### src/rtl/pipeline_hazard_ctrl.sv
// rtl/pipeline_hazard_ctrl.sv - hazard sequencing, operand forwarding and stall counting
//
// Purpose: drives the PC and pipeline-register enables and flushes of the 10-bit core.
// It resolves load-use, multi-cycle RAM and taken-branch hazards, generates the EX
// operand forwarding selects, and keeps a saturating count of stalled cycles.
//
// Ports:
//   clk, reset                        rising-edge clock, async active-high reset
//   id_rs_addr/id_rt_addr/id_uses_*   source operands of the ID instruction
//   ex_rs_addr/ex_rt_addr             source operands of the EX instruction
//   ex_dest_addr/ex_mem_re/ex_reg_wb  destination and kind of the EX instruction
//   ex_mem_req, mem_ready             RAM request and completion handshake
//   mem_dest_addr/mem_reg_wb/mem_re   writeback info of the Exe/Mem/WB register
//   branch_taken                      branch resolved taken in EX
//   pc_en, if_id_en, id_ex_en, exe_mem_wb_en   pipeline enables
//   if_id_flush, id_ex_flush          bubble insertion
//   fwd_a, fwd_b                      00 regfile, 01 alu_result_out, 10 ram_rdata_out
//   mem_timeout                       sticky RAM timeout flag
//   stall_cycles                      saturating stalled-cycle count
module pipeline_hazard_ctrl #(
  parameter int unsigned WAIT_MAX = 15
) (
  input  logic        clk,
  input  logic        reset,
  input  logic [2:0]  id_rs_addr,
  input  logic [2:0]  id_rt_addr,
  input  logic        id_uses_rs,
  input  logic        id_uses_rt,
  input  logic [2:0]  ex_rs_addr,
  input  logic [2:0]  ex_rt_addr,
  input  logic [2:0]  ex_dest_addr,
  input  logic        ex_mem_re,
  input  logic        ex_reg_wb,
  input  logic        ex_mem_req,
  input  logic        mem_ready,
  input  logic [2:0]  mem_dest_addr,
  input  logic        mem_reg_wb,
  input  logic        mem_re,
  input  logic        branch_taken,
  output logic        pc_en,
  output logic        if_id_en,
  output logic        id_ex_en,
  output logic        exe_mem_wb_en,
  output logic        if_id_flush,
  output logic        id_ex_flush,
  output logic [1:0]  fwd_a,
  output logic [1:0]  fwd_b,
  output logic        mem_timeout,
  output logic [15:0] stall_cycles
);

  typedef enum logic [1:0] {
    RUN      = 2'd0,
    MEM_WAIT = 2'd1,
    ERROR    = 2'd2
  } state_t;

  localparam logic [3:0] WAIT_LIMIT = 4'(WAIT_MAX);

  state_t      state_q, state_d;
  logic [3:0]  wait_cnt_q, wait_cnt_d;
  logic        timeout_q, timeout_d;
  logic        load_use;

  // All eight registers are compared; r0 is an ordinary register in this core.
  assign load_use = ex_mem_re && ex_reg_wb &&
                    ((id_uses_rs && (ex_dest_addr == id_rs_addr)) ||
                     (id_uses_rt && (ex_dest_addr == id_rt_addr)));

  always_ff @(posedge clk or posedge reset) begin
    if (reset) begin
      state_q      <= RUN;
      wait_cnt_q   <= 4'd0;
      timeout_q    <= 1'b0;
      stall_cycles <= 16'd0;
    end else begin
      state_q    <= state_d;
      wait_cnt_q <= wait_cnt_d;
      timeout_q  <= timeout_d;
      // pc_en here is the value held throughout the cycle now ending.
      if (!pc_en && (stall_cycles != 16'hFFFF)) begin
        stall_cycles <= stall_cycles + 16'd1;
      end
    end
  end

  always_comb begin
    state_d       = state_q;
    wait_cnt_d    = wait_cnt_q;
    timeout_d     = timeout_q;
    pc_en         = 1'b1;
    if_id_en      = 1'b1;
    id_ex_en      = 1'b1;
    exe_mem_wb_en = 1'b1;
    if_id_flush   = 1'b0;
    id_ex_flush   = 1'b0;

    case (state_q)
      RUN: begin
        if (ex_mem_req && !mem_ready) begin
          // Freeze beats a simultaneous branch; the branch is taken on completion.
          pc_en         = 1'b0;
          if_id_en      = 1'b0;
          id_ex_en      = 1'b0;
          exe_mem_wb_en = 1'b0;
          state_d       = MEM_WAIT;
          wait_cnt_d    = 4'd1;
        end else if (branch_taken) begin
          // The flush also squashes any load-use dependent, so no PC hold is needed.
          if_id_flush = 1'b1;
          id_ex_flush = 1'b1;
        end else if (load_use) begin
          pc_en       = 1'b0;
          if_id_en    = 1'b0;
          id_ex_flush = 1'b1;
        end
      end

      MEM_WAIT: begin
        if (mem_ready) begin
          if_id_flush = branch_taken;
          id_ex_flush = branch_taken;
          state_d     = RUN;
        end else begin
          pc_en         = 1'b0;
          if_id_en      = 1'b0;
          id_ex_en      = 1'b0;
          exe_mem_wb_en = 1'b0;
          if (wait_cnt_q == WAIT_LIMIT) begin
            state_d   = ERROR;
            timeout_d = 1'b1;
          end else begin
            wait_cnt_d = wait_cnt_q + 4'd1;
          end
        end
      end

      default: begin
        pc_en         = 1'b0;
        if_id_en      = 1'b0;
        id_ex_en      = 1'b0;
        exe_mem_wb_en = 1'b0;
        timeout_d     = 1'b1;
        state_d       = ERROR;
      end
    endcase
  end

  assign mem_timeout = timeout_q;

  function automatic logic [1:0] fwd_sel(input logic [2:0] addr, input logic [2:0] dest,
                                         input logic wb, input logic re);
    if (wb && (dest == addr)) begin
      return re ? 2'b10 : 2'b01;
    end
    return 2'b00;
  endfunction

  assign fwd_a = fwd_sel(ex_rs_addr, mem_dest_addr, mem_reg_wb, mem_re);
  assign fwd_b = fwd_sel(ex_rt_addr, mem_dest_addr, mem_reg_wb, mem_re);

endmodule

### config.mk
export PLATFORM = asap7
export DESIGN_NAME = pipeline_hazard_ctrl
export DESIGN_NICKNAME = d
export VERILOG_FILES = /design/src/rtl/pipeline_hazard_ctrl.sv
export SDC_FILE = /design/constraint.sdc
export NUM_CORES = 1
export LEC_CHECK = 0
export BUFFER_PORTS_ARGS = -buffer_cell BUFx2_ASAP7_75t_R
export CAP_MARGIN = 20
export CORE_AREA = 1 1 8.8 10.9
export CORNER = TC
export DETAILED_ROUTE_END_ITERATION = 10
export DIE_AREA = 0 0 9.8 11.9
export PLACE_DENSITY = 0.54
export SLEW_MARGIN = 0
export SYNTH_ARGS = -nofsm -noshare
export SYNTH_HDL_FRONTEND = slang
export SYNTH_SLANG_ARGS = --single-unit
### constraint.sdc
# times in ps, capacitances in fF
create_clock -name clk -period 840 [get_ports clk]
set_input_delay 42 -clock clk [delete_from_list [all_inputs] [get_ports clk]]
set_output_delay 42 -clock clk [all_outputs]
set_load 1 [all_outputs]
---- Word-level counts from Yosys, hierarchy flattened ----
Cells that the tools add are included.
word-level totals
  output and inout port bits .............. 27
  logic and storage cells ................. 68
  input bits .............................. 29
  register bits ........................... 23
operators by class
  bitwise logic cells ..................... 1
  add/sub/neg operators ................... 2
  reductions and logical operators ........ 16
  mux-type cells .......................... 33
  equality and inequality tests ........... 12
operators with widths
  kind                     count
  $add A16 B1 Y16 const B  1
  $mux W2                  8
  $ne A16 B16 Y1 const B   1
  $mux W1                  15
  $eq A3 B3 Y1             4
  $mux W4                  3
  $pmux W1 S2              5
  $logic_and A1 B1 Y1      8
  $ne A2 B2 Y1 const B     4
  $pmux W4 S2              1
  $add A4 B1 Y4 const B    1
  $eq A4 B4 Y1 const B     1
  $pmux W2 S2              1
  $reduce_and A4 Y1        1
  $ne A3 B3 Y1 const B     1
  $reduce_and A3 Y1        1
  $eq A2 B1 Y1 const B     1
  $logic_not A1 Y1         2
  $logic_not A2 Y1         1
  $reduce_and A2 Y1        1
  $reduce_bool A2 Y1       1
  $logic_or A1 B1 Y1       1
  $not A1 Y1               1

---- Depth between registers and ports, before layout ----
Gate-level depths: netlist of the first run.
  depth after elaboration ................. 10
  gate-level depth with buffers ........... 8

---- Least setup slack after synthesis of the first run ----
Ideal clock, no wire load.
  path kind ............................... register -> register
  start point ............................. register stall_cycles[0]
  end point ............................... register stall_cycles[6]
  buffers on the path ..................... 1
  stages on the path, launching flop included .. 8
  clock period less this slack ............ 320.2 ps
  path slack .............................. 519.8 ps
  required time ........................... 811.4 ps
  setup time .............................. 28.6 ps
  arrival ................................. 291.6 ps
  path through ............................ DFFASRHQNx1 OR4x1 OR5x1 OR4x1 OA21x2 BUFx12f AND2x2 XNOR2x1
on the way
  word-level cells in the longest chain between the ends .. 2
  elaborated cells between the ends (all ways) .. 3
  classes of those cells .................. add/sub: 1; eq/ne: 1; reduce/logical: 1
RTL lines
  item                                                                     RTL line  text
  start: declaration                                                       49        output logic [15:0] stall_cycles
  start signal: assignment                                                 82        stall_cycles <= stall_cycles + 16'd1;
  parallel branches: the longest is 2 deep, another holds $add A16 B1 Y16  n/a
Several ways; the timed one is not identified.
A chain may end at the register's enable or synchronous reset.

---- Final worst setup path of the first run ----
  start point ............................. register stall_cycles[0]
  end point ............................... register stall_cycles[2]
Same word-level chain as after synthesis.

==> implementation parameters, run 1 <==
Parameter                              Value

Pwr
  Clock power frac ... 0.321
  Peak supply drop ... 0.450 mV
  Switching Share ... 0.291
  Power consumption ... ~0.000046 W
  Power density over cell area ... between 1500 and 2000 nW/um^2
  Part of the total power dissipated in combinational logic ... 0.170
  Cell internal power dissipation ... 0.0000327 W
  Share of total power in sequential cells ... 0.509
  Leakage power ... 22.9 nW
  NetSw ... between 0.00001 and 0.000015 W

STA
  Post-Route Setup TNS ... 0 ps
  Actual slew at the worst max-slew pin ... ~190 ps
  Worst hold slack ... about 1.7 ps
  Worst Slack Setup Final ... 494 ps
  Final Cycle Share ... 0.412
  Time the worst path needs with I/O delays and setup ... approximately 350 ps
  Final count of hold timing violations ... 0
  RSZ-0062 raised after global routing ... false
  Worst clock skew on the final layout ... 4.55 ps
  Count of final max-slew check failures ... 0
  Remaining max-slew budget at the tightest pin ... 0.396
  Highest clock rate ... 2890 MHz
  # setup viols final ... 0

Synthesis
  Post-synthesis sequential area ratio ... 0.412
  Register bit count reported by yosys ... 23
  Share of the synthesized netlist area taken by xor and xnor gates ... 0.154
  Complex-gate fraction of the synthesized area ... 0.109
  Largest area contributor in the netlist ... DFFASRHQNx1
  Most used standard cells in the synthesized netlist ... 33 x INVx1, 23 x DFFASRHQNx1, 17 x XNOR2x2
  Most area-consuming cells after synthesis ... DFFASRHQNx1 41%, XNOR2x2 13%, INVx1 6.8%
  Mean Syn Cell Area ... approximately 0.14 um^2
  Post-synthesis async set-or-reset flop share ... 1.00
  Most common cell in the netlist ... INVx1
  Top flip-flop cell by instance count after synthesis ... DFFASRHQNx1
  Largest family of logic cells by synthesized area ... simple AND/OR/NAND/NOR gates
  Number of warnings printed during yosys synthesis ... 1
  Unique cell type count in the Yosys netlist ... 26
  Synthesized-area fraction occupied by adder cells ... 0
  Cell area after synthesis ... 21.2 um^2
  Simple logic cell fraction of the synthesized area ... 0.229
  Yosys top cell area share ... 0.412
  Synthesized instance count ... 153

GRT
  Global-route usage over all layers ... 0.0450
  Pin count of the biggest net entering global routing ... 24
  Wire length of the first global-routing pass ... between 600 and 700 um
  Overflow after GRT ... 0
  Number of global-route vias before repair ... roughly 1,600

Worst hold path
  Min-delay worst type ... in -> reg
  Hold Crit Start ... mem_ready

Finish
  Synth-to-Final Area Change ... 32.2%
  Final cell count without fillers ... approximately 300
  Post-layout net count ... 259
  Number of antenna cells inserted ... 0
  Share of post-route cells with drive strength above 1 ... 0.389

Clock network
  Clock insertion delay at the later pin of the skew report ... 49 ps
  Hold-fix buffers at CTS ... 0
  H-tree depth ... 1
  Number of buffers on the longest clock path ... 2
  CTS buffer count ... 3
  Clock slew seen by the registers of the worst setup and hold paths ... 40 ps
  TritonCTS clock tree ... done
  Setup fix buffers added after clock tree synthesis ... 0
  Count of cells resized by post-cts repair ... 0
  Root Buffer Master ... BUFx2
  Sinks on the clock net ... 23

Setup path
  Critical path peak fanout ... 14
  Worst setup SP type ... flop
  Type of the worst setup path ... reg -> reg
  Category of the worst setup path capture point ... flop
  Worst flop-to-flop path startpoint ... stall_cycles[0]
  Data arrival, critical path ... 384 ps
  Launching instance or port of the critical path ... stall_cycles[0]
  Endpoint required time on the critical path ... 878 ps

Placed design
  Routability cong. ... 0.525
  DP Wirelength ... 347 um
  Post-Place Worst Slack ... 499 ps
  I/O Buffers ... 55
  Post-placement cell count ... approximately 300

Detailed routing
  Wire length the detailed router placed on M2 ... 137 um
  Antenna Nets Post-Route ... 0
  Number of search-and-repair iterations in the first detailed-routing pass ... 2
  Routed len/inst ... 1.35 um
  Detailed-route wire length ... approximately 410 um
  DR vias ... 1,553
  Length of routed M4 wiring ... 24 um
  Ratio of routed vias to standard cells ... 5.16
  M3 Wirelength ... 204 um
  Number of DRC markers after the initial detailed-route iteration ... 57
  Remaining DRCs ... 0

Die
  Die outline area ... 117 um^2
  Initial Utilization ... 0.282
  I/O pin cnt ... 56
  Y dimension of the die ... 11.9 um
  Die extent in x ... between 9 and 10 um
  Number of standard-cell rows in the floorplan ... 36
  Floorplan core area ... between 70 and 80 um^2

Job
  # Max-Cap Violations ... 0

Status
  Run status ... complete, no violations
-- metrics by stage --
stage | instance area, um^2 | util
after floorplan | 22.1 | -
after global placement | 27.7 | 0.369
after detailed placement | 27.7 | 0.369
after CTS | 28.0 | 0.373
after global routing | 28.0 | 0.373
final | 28.0 | 0.373
-- power groups by stage --
stage	Combinational [W]	Sequential, W	Clock (W)
2_1_floorplan	0.00000459	0.0000244	0
3_3_place_gp	0.00000785	0.0000244	0
3_5_place_dp	0.00000791	0.0000244	0
4_1_cts	0.00000792	0.0000235	0.0000151
5_1_grt	0.00000831	0.0000235	0.0000163
6_report	0.00000785	0.0000235	0.0000148
-- kinds of logic after synthesis --
kind of cell / after synthesis
simple gates: 50
other cells: 1
flops: 23
buf+inv: 38
compound gates: 21
xor+xnor: 20
-- final cells by class --
type | instances | area [um^2]
Timing Repair Buffer | 55 | 4.01
Multi-Input combinational cell | 91 | 10.4
Tap cell | 72 | 2.10
Tie cell | 23 | 1.01
Sequential cell | 23 | 8.72
Fill cell | 409 | 47.1
Clock buffer | 4 | 0.292
Inverter | 33 | 1.44
-- path summary, 6_finish.rpt --
path                                   end  slack (ps)  depth (start not counted)
min in group asynchronous  stall_cycles[1]          34                          2
hold reg to reg              wait_cnt_q[3]          57                          1
max in group asynchronous      mem_timeout         771                          2
hold / removal                  state_q[1]           2                          2
setup / recovery           stall_cycles[2]         494                          6
setup reg to reg           stall_cycles[2]         494                          6
-- critical path: stages, from the launching register on --
cell and delay, ps:
DFFASRHQNx1 80, OR4x1 50, OR5x1 60, OR4x1 40, OA21x2 37, AND2x2 34, XNOR2x2 29
-- routing by layer --
layer | share of wire | global-route usage | up-vias
M3 | 0.50 | 0.0964 | 78
M2 | 0.34 | 0.0795 | 814
M5 | 0.099 | 0.0306 | 0
M6 | 0 | 0 | 0
M7 | 0 | 0 | -
M4 | 0.059 | 0.0145 | 35
M1 | - | - | 626
-- state kept, by name, indices dropped and copies added (netlist names) --
| register | count |
|---|---|
| mem_timeout | 1 |
| stall_cycles | 16 |
| state_q | 2 |
| wait_cnt_q | 4 |
-- layout by cell type, fill, tap and decap left out, drive strengths merged --
master / instances
INV: 33
OA211: 3
NOR2: 9
OR3: 7
AOI22: 2
AND5: 5
OR4: 7
DFFASRHQN: 23
OR2: 3
XNOR2: 20
OAI21: 4
AND3: 8
NAND2: 1
AND2: 3
AND4: 5
OR5: 1
OA21: 2
NAND3: 1
BUF: 59
AOI21: 4
AO21: 6
TIEHI: 23
Power figures use the tool's default switching activity.
==> inputs of run 2 (changes only) <==
==> constraint.sdc (replaced) <==
# times in ps, capacitances in fF
create_clock -name clk -period 350 [get_ports clk]
set_input_delay 17.5 -clock clk [delete_from_list [all_inputs] [get_ports clk]]
set_output_delay 17.5 -clock clk [all_outputs]
set_load 1 [all_outputs]
==> run 2 against run 1 <==
Effect of this change:
- total power increased by 140%
- utilization increased by 0.78 points
- routed wire length increased by 3.9%
- via count increased by 3.2%
- sequential cell count unchanged
- count of clock-buffer cells in the layout unchanged
- sequential power increased by 140%
- first-iteration DRC count decreased by 47%
- non-clock buffer count increased by 7
- worst hold slack about the same
==> implementation parameters, run 2 (synthesis gave the netlist of run 1 again) <==
Parameter                              Value

GRT
  Number of global-route vias before repair ... 1,642 (+1.4%)
  Wire length of the first global-routing pass ... 693 um (+2.5%)
  Pin count of the biggest net entering global routing ... 24 (unchanged)
  Global-route usage over all layers ... 0.0459 (+0.000803)
  Overflow after GRT ... 0 (unchanged)

Setup path
  Critical path capture point ... stall_cycles[5]
  Max incr delay on CP ... 77 ps (-3 ps)
  Data arrival, critical path ... 377 ps (-7 ps)
  Endpoint required time on the critical path ... 389 ps (-489 ps)
  Stages on the worst setup path ... 6 (unchanged)
  Ordered list of cells on the worst path ... OR4x1, OR5x1, OR4x1, OA21x2, AND3x1, XNOR2x2
  Category of the worst setup path capture point ... flop
  Worst setup SP type ... flop
  Launching instance or port of the critical path ... stall_cycles[2]
  Largest delay share family, worst path ... simple AND/OR/NAND/NOR gates
  Worst flop-to-flop path startpoint ... stall_cycles[2]
  Type of the worst setup path ... reg -> reg
  Setup slack of the most critical reg-to-reg path ... 12 ps (-482 ps)
  Slowest-stage cell, CP ... DFFASRHQNx1
  Sum of buffers and inverters on the critical path ... 0 (unchanged)
  Worst reg2reg path depth ... 6 (unchanged)
  End of the worst register-to-register path ... stall_cycles[5]
  Critical path peak fanout ... 14 (unchanged)
  Most frequent cell on the critical path ... OR4x1

Detailed routing
  Remaining DRCs ... 0 (unchanged)
  Antenna Nets Post-Route ... 0 (unchanged)
  DR vias ... 1,602 (+3.2%)
  Routed len/inst ... 1.37 um (+1.6%)
  Detailed-route wire length ... 422 um (+3.9%)
  Number of search-and-repair iterations in the first detailed-routing pass ... 3 (+1)
  Number of DRC markers after the initial detailed-route iteration ... 30 (-47%)
  Ratio of routed vias to standard cells ... 5.20 (+0.81%)

Clock network
  CTS buffer count ... 3 (unchanged)
  TritonCTS clock tree ... done
  Sinks on the clock net ... 23 (unchanged)
  Setup fix buffers added after clock tree synthesis ... 0 (unchanged)
  Root Buffer Master ... BUFx2
  H-tree depth ... 1 (unchanged)
  Clock slew seen by the registers of the worst setup and hold paths ... 42 ps (+2 ps)
  Clock insertion delay at the later pin of the skew report ... 50 ps (about the same)
  Number of buffers on the longest clock path ... 2 (unchanged)

Die
  I/O pin cnt ... 56 (unchanged)
  Die outline area ... 117 um^2 (unchanged)
  Number of standard-cell rows in the floorplan ... 36 (unchanged)
  Initial Utilization ... 0.282 (unchanged)
  Y dimension of the die ... 11.9 um (unchanged)
  Die extent in x ... 9.80 um (unchanged)
  Floorplan core area ... 75.1 um^2 (unchanged)

STA
  Remaining max-slew budget at the tightest pin ... 0.366 (-0.0304)
  Final count of hold timing violations ... 0 (unchanged)
  Worst Slack Setup Final ... 12.4 ps (-482 ps)
  Worst hold slack ... 1.72 ps (-0.00783 ps)
  Worst clock skew on the final layout ... 5.49 ps (+0.931 ps)
  Post-Route Setup TNS ... 0 ps (unchanged)
  # setup viols final ... 0 (unchanged)
  Final Cycle Share ... 0.965 (+0.553)
  Actual slew at the worst max-slew pin ... 203 ps (+9.74 ps)
  RSZ-0062 raised after global routing ... false
  Count of final max-slew check failures ... 0 (unchanged)
  Highest clock rate ... 2960 MHz (+2.4%)
  Time the worst path needs with I/O delays and setup ... 338 ps (-8.24 ps)

Finish
  Highest-count cells in the layout ignoring fill and taps ... 61 x BUFx2, 33 x INVx1, 23 x DFFASRHQNx1, 23 x TIEHIx1, 17 x XNOR2x2
  Synth-to-Final Area Change ... 34.9%
  Most common cell after layout, fill and taps aside ... BUFx2
  Number of antenna cells inserted ... 0 (unchanged)
  Largest registers in the final layout ... stall_cycles: 16 flops, wait_cnt_q: 4 flops, state_q: 2 flops
  Largest Register ... stall_cycles
  Flip-flop count of the largest register, all copies and words added ... 16 (unchanged)
  Post-layout net count ... 266 (+2.7%)
  Final cell count without fillers ... 308 (+2.3%)
  Share of post-route cells with drive strength above 1 ... 0.407 (+0.0181)

Pwr
  Power consumption ... 0.000112 W (+140%)
  Peak supply drop ... 1.16 mV (+160%)
  Switching Share ... 0.294 (+0.00310)
  Clock power frac ... 0.322 (about the same)
  Leakage power ... 24.1 nW (+5.0%)
  Cell internal power dissipation ... 0.0000788 W (+140%)
  Part of the total power dissipated in combinational logic ... 0.173 (+0.003)
  Power density over cell area ... 3910 nW/um^2 (+140%)
  NetSw ... 0.0000328 W (+140%)
  Share of total power in sequential cells ... 0.505 (-0.004)

Status
  Run status ... complete, no violations

Placed design
  I/O Buffers ... 55 (unchanged)
  DP Wirelength ... 357 um (+2.9%)
  Post-Place Worst Slack ... 19.3 ps (-479 ps)
  Routability cong. ... 0.547 (+4.2%)
  Post-placement cell count ... 302 (+1.7%)

Worst hold path
  Min-delay worst type ... in -> reg

Job
  # Max-Cap Violations ... 0 (unchanged)
-- run 2: worst reg2reg max path, delay by kind of cell, from the launching register on --
kind / cells / stage delay (ps)
and+or+nand+nor: 4 / 183
DFF: 1 / 77
AOI/OAI and AO/OA: 1 / 37
xor gates and xnor gates: 1 / 31
-- run 2: how the worst min path moves through the flow --
| stage | start | end | slack (ps) | depth (start not counted) |
|---|---|---|---|---|
| 3_3_place_gp | mem_ready | state_q[1] | 38 | 2 |
| 4_1_cts | ex_mem_req | wait_cnt_q[3] | 0.6 | 3 |
| 6_report | ex_mem_req | wait_cnt_q[3] | 2 | 3 |
| 5_1_grt | ex_mem_req | wait_cnt_q[3] | 0.7 | 3 |
| 2_1_floorplan | mem_ready | state_q[1] | 16 | 1 |
| 3_5_place_dp | mem_ready | state_q[1] | 39 | 2 |
-- run 2: power by group through the flow --
stage | sequential [W] | clock [W] | combinational (W)
2_1_floorplan | 0.0000586 | 0 | 0.0000110
3_3_place_gp | 0.0000586 | 0 | 0.0000189
3_5_place_dp | 0.0000586 | 0 | 0.0000190
4_1_cts | 0.0000564 | 0.0000366 | 0.0000194
5_1_grt | 0.0000564 | 0.0000389 | 0.0000204
6_report | 0.0000564 | 0.0000359 | 0.0000193
-- run 2: layout make-up --
type                       count  area [um^2]
sequential                    23         8.72
fill                         403         46.5
tap                           72         2.10
clock buffer                   4        0.292
tie                           23         1.01
multi-input combinational     91         10.4
timing repair buffer          62         4.59
inverter                      33         1.44
-- run 2: layer usage --
| metal | vias to the layer above | wire length, um | GRT usage |
|---|---|---|---|
| M1 | 640 | - | - |
| M2 | 853 | 143 | 0.0837 |
| M3 | 74 | 215 | 0.0973 |
| M6 | 0 | 0 | 0 |
| M5 | 0 | 34 | 0.0269 |
| M4 | 35 | 28 | 0.0169 |
| M7 | - | 0 | 0 |
-- run 2: repair_timing --
| item | CTS | global route |
|---|---|---|
| resized for setup | 0 | 0 |
| hold endpoints to repair | 2 | 0 |
| hold buffers | 2 | 0 |
-- run 2: stage by stage --
stage,area [um^2],util
3_5_place_dp,28.1,0.375
4_1_cts,28.6,0.381
6_report,28.6,0.381
2_1_floorplan,22.1,-
5_1_grt,28.6,0.381
3_3_place_gp,28.1,0.375
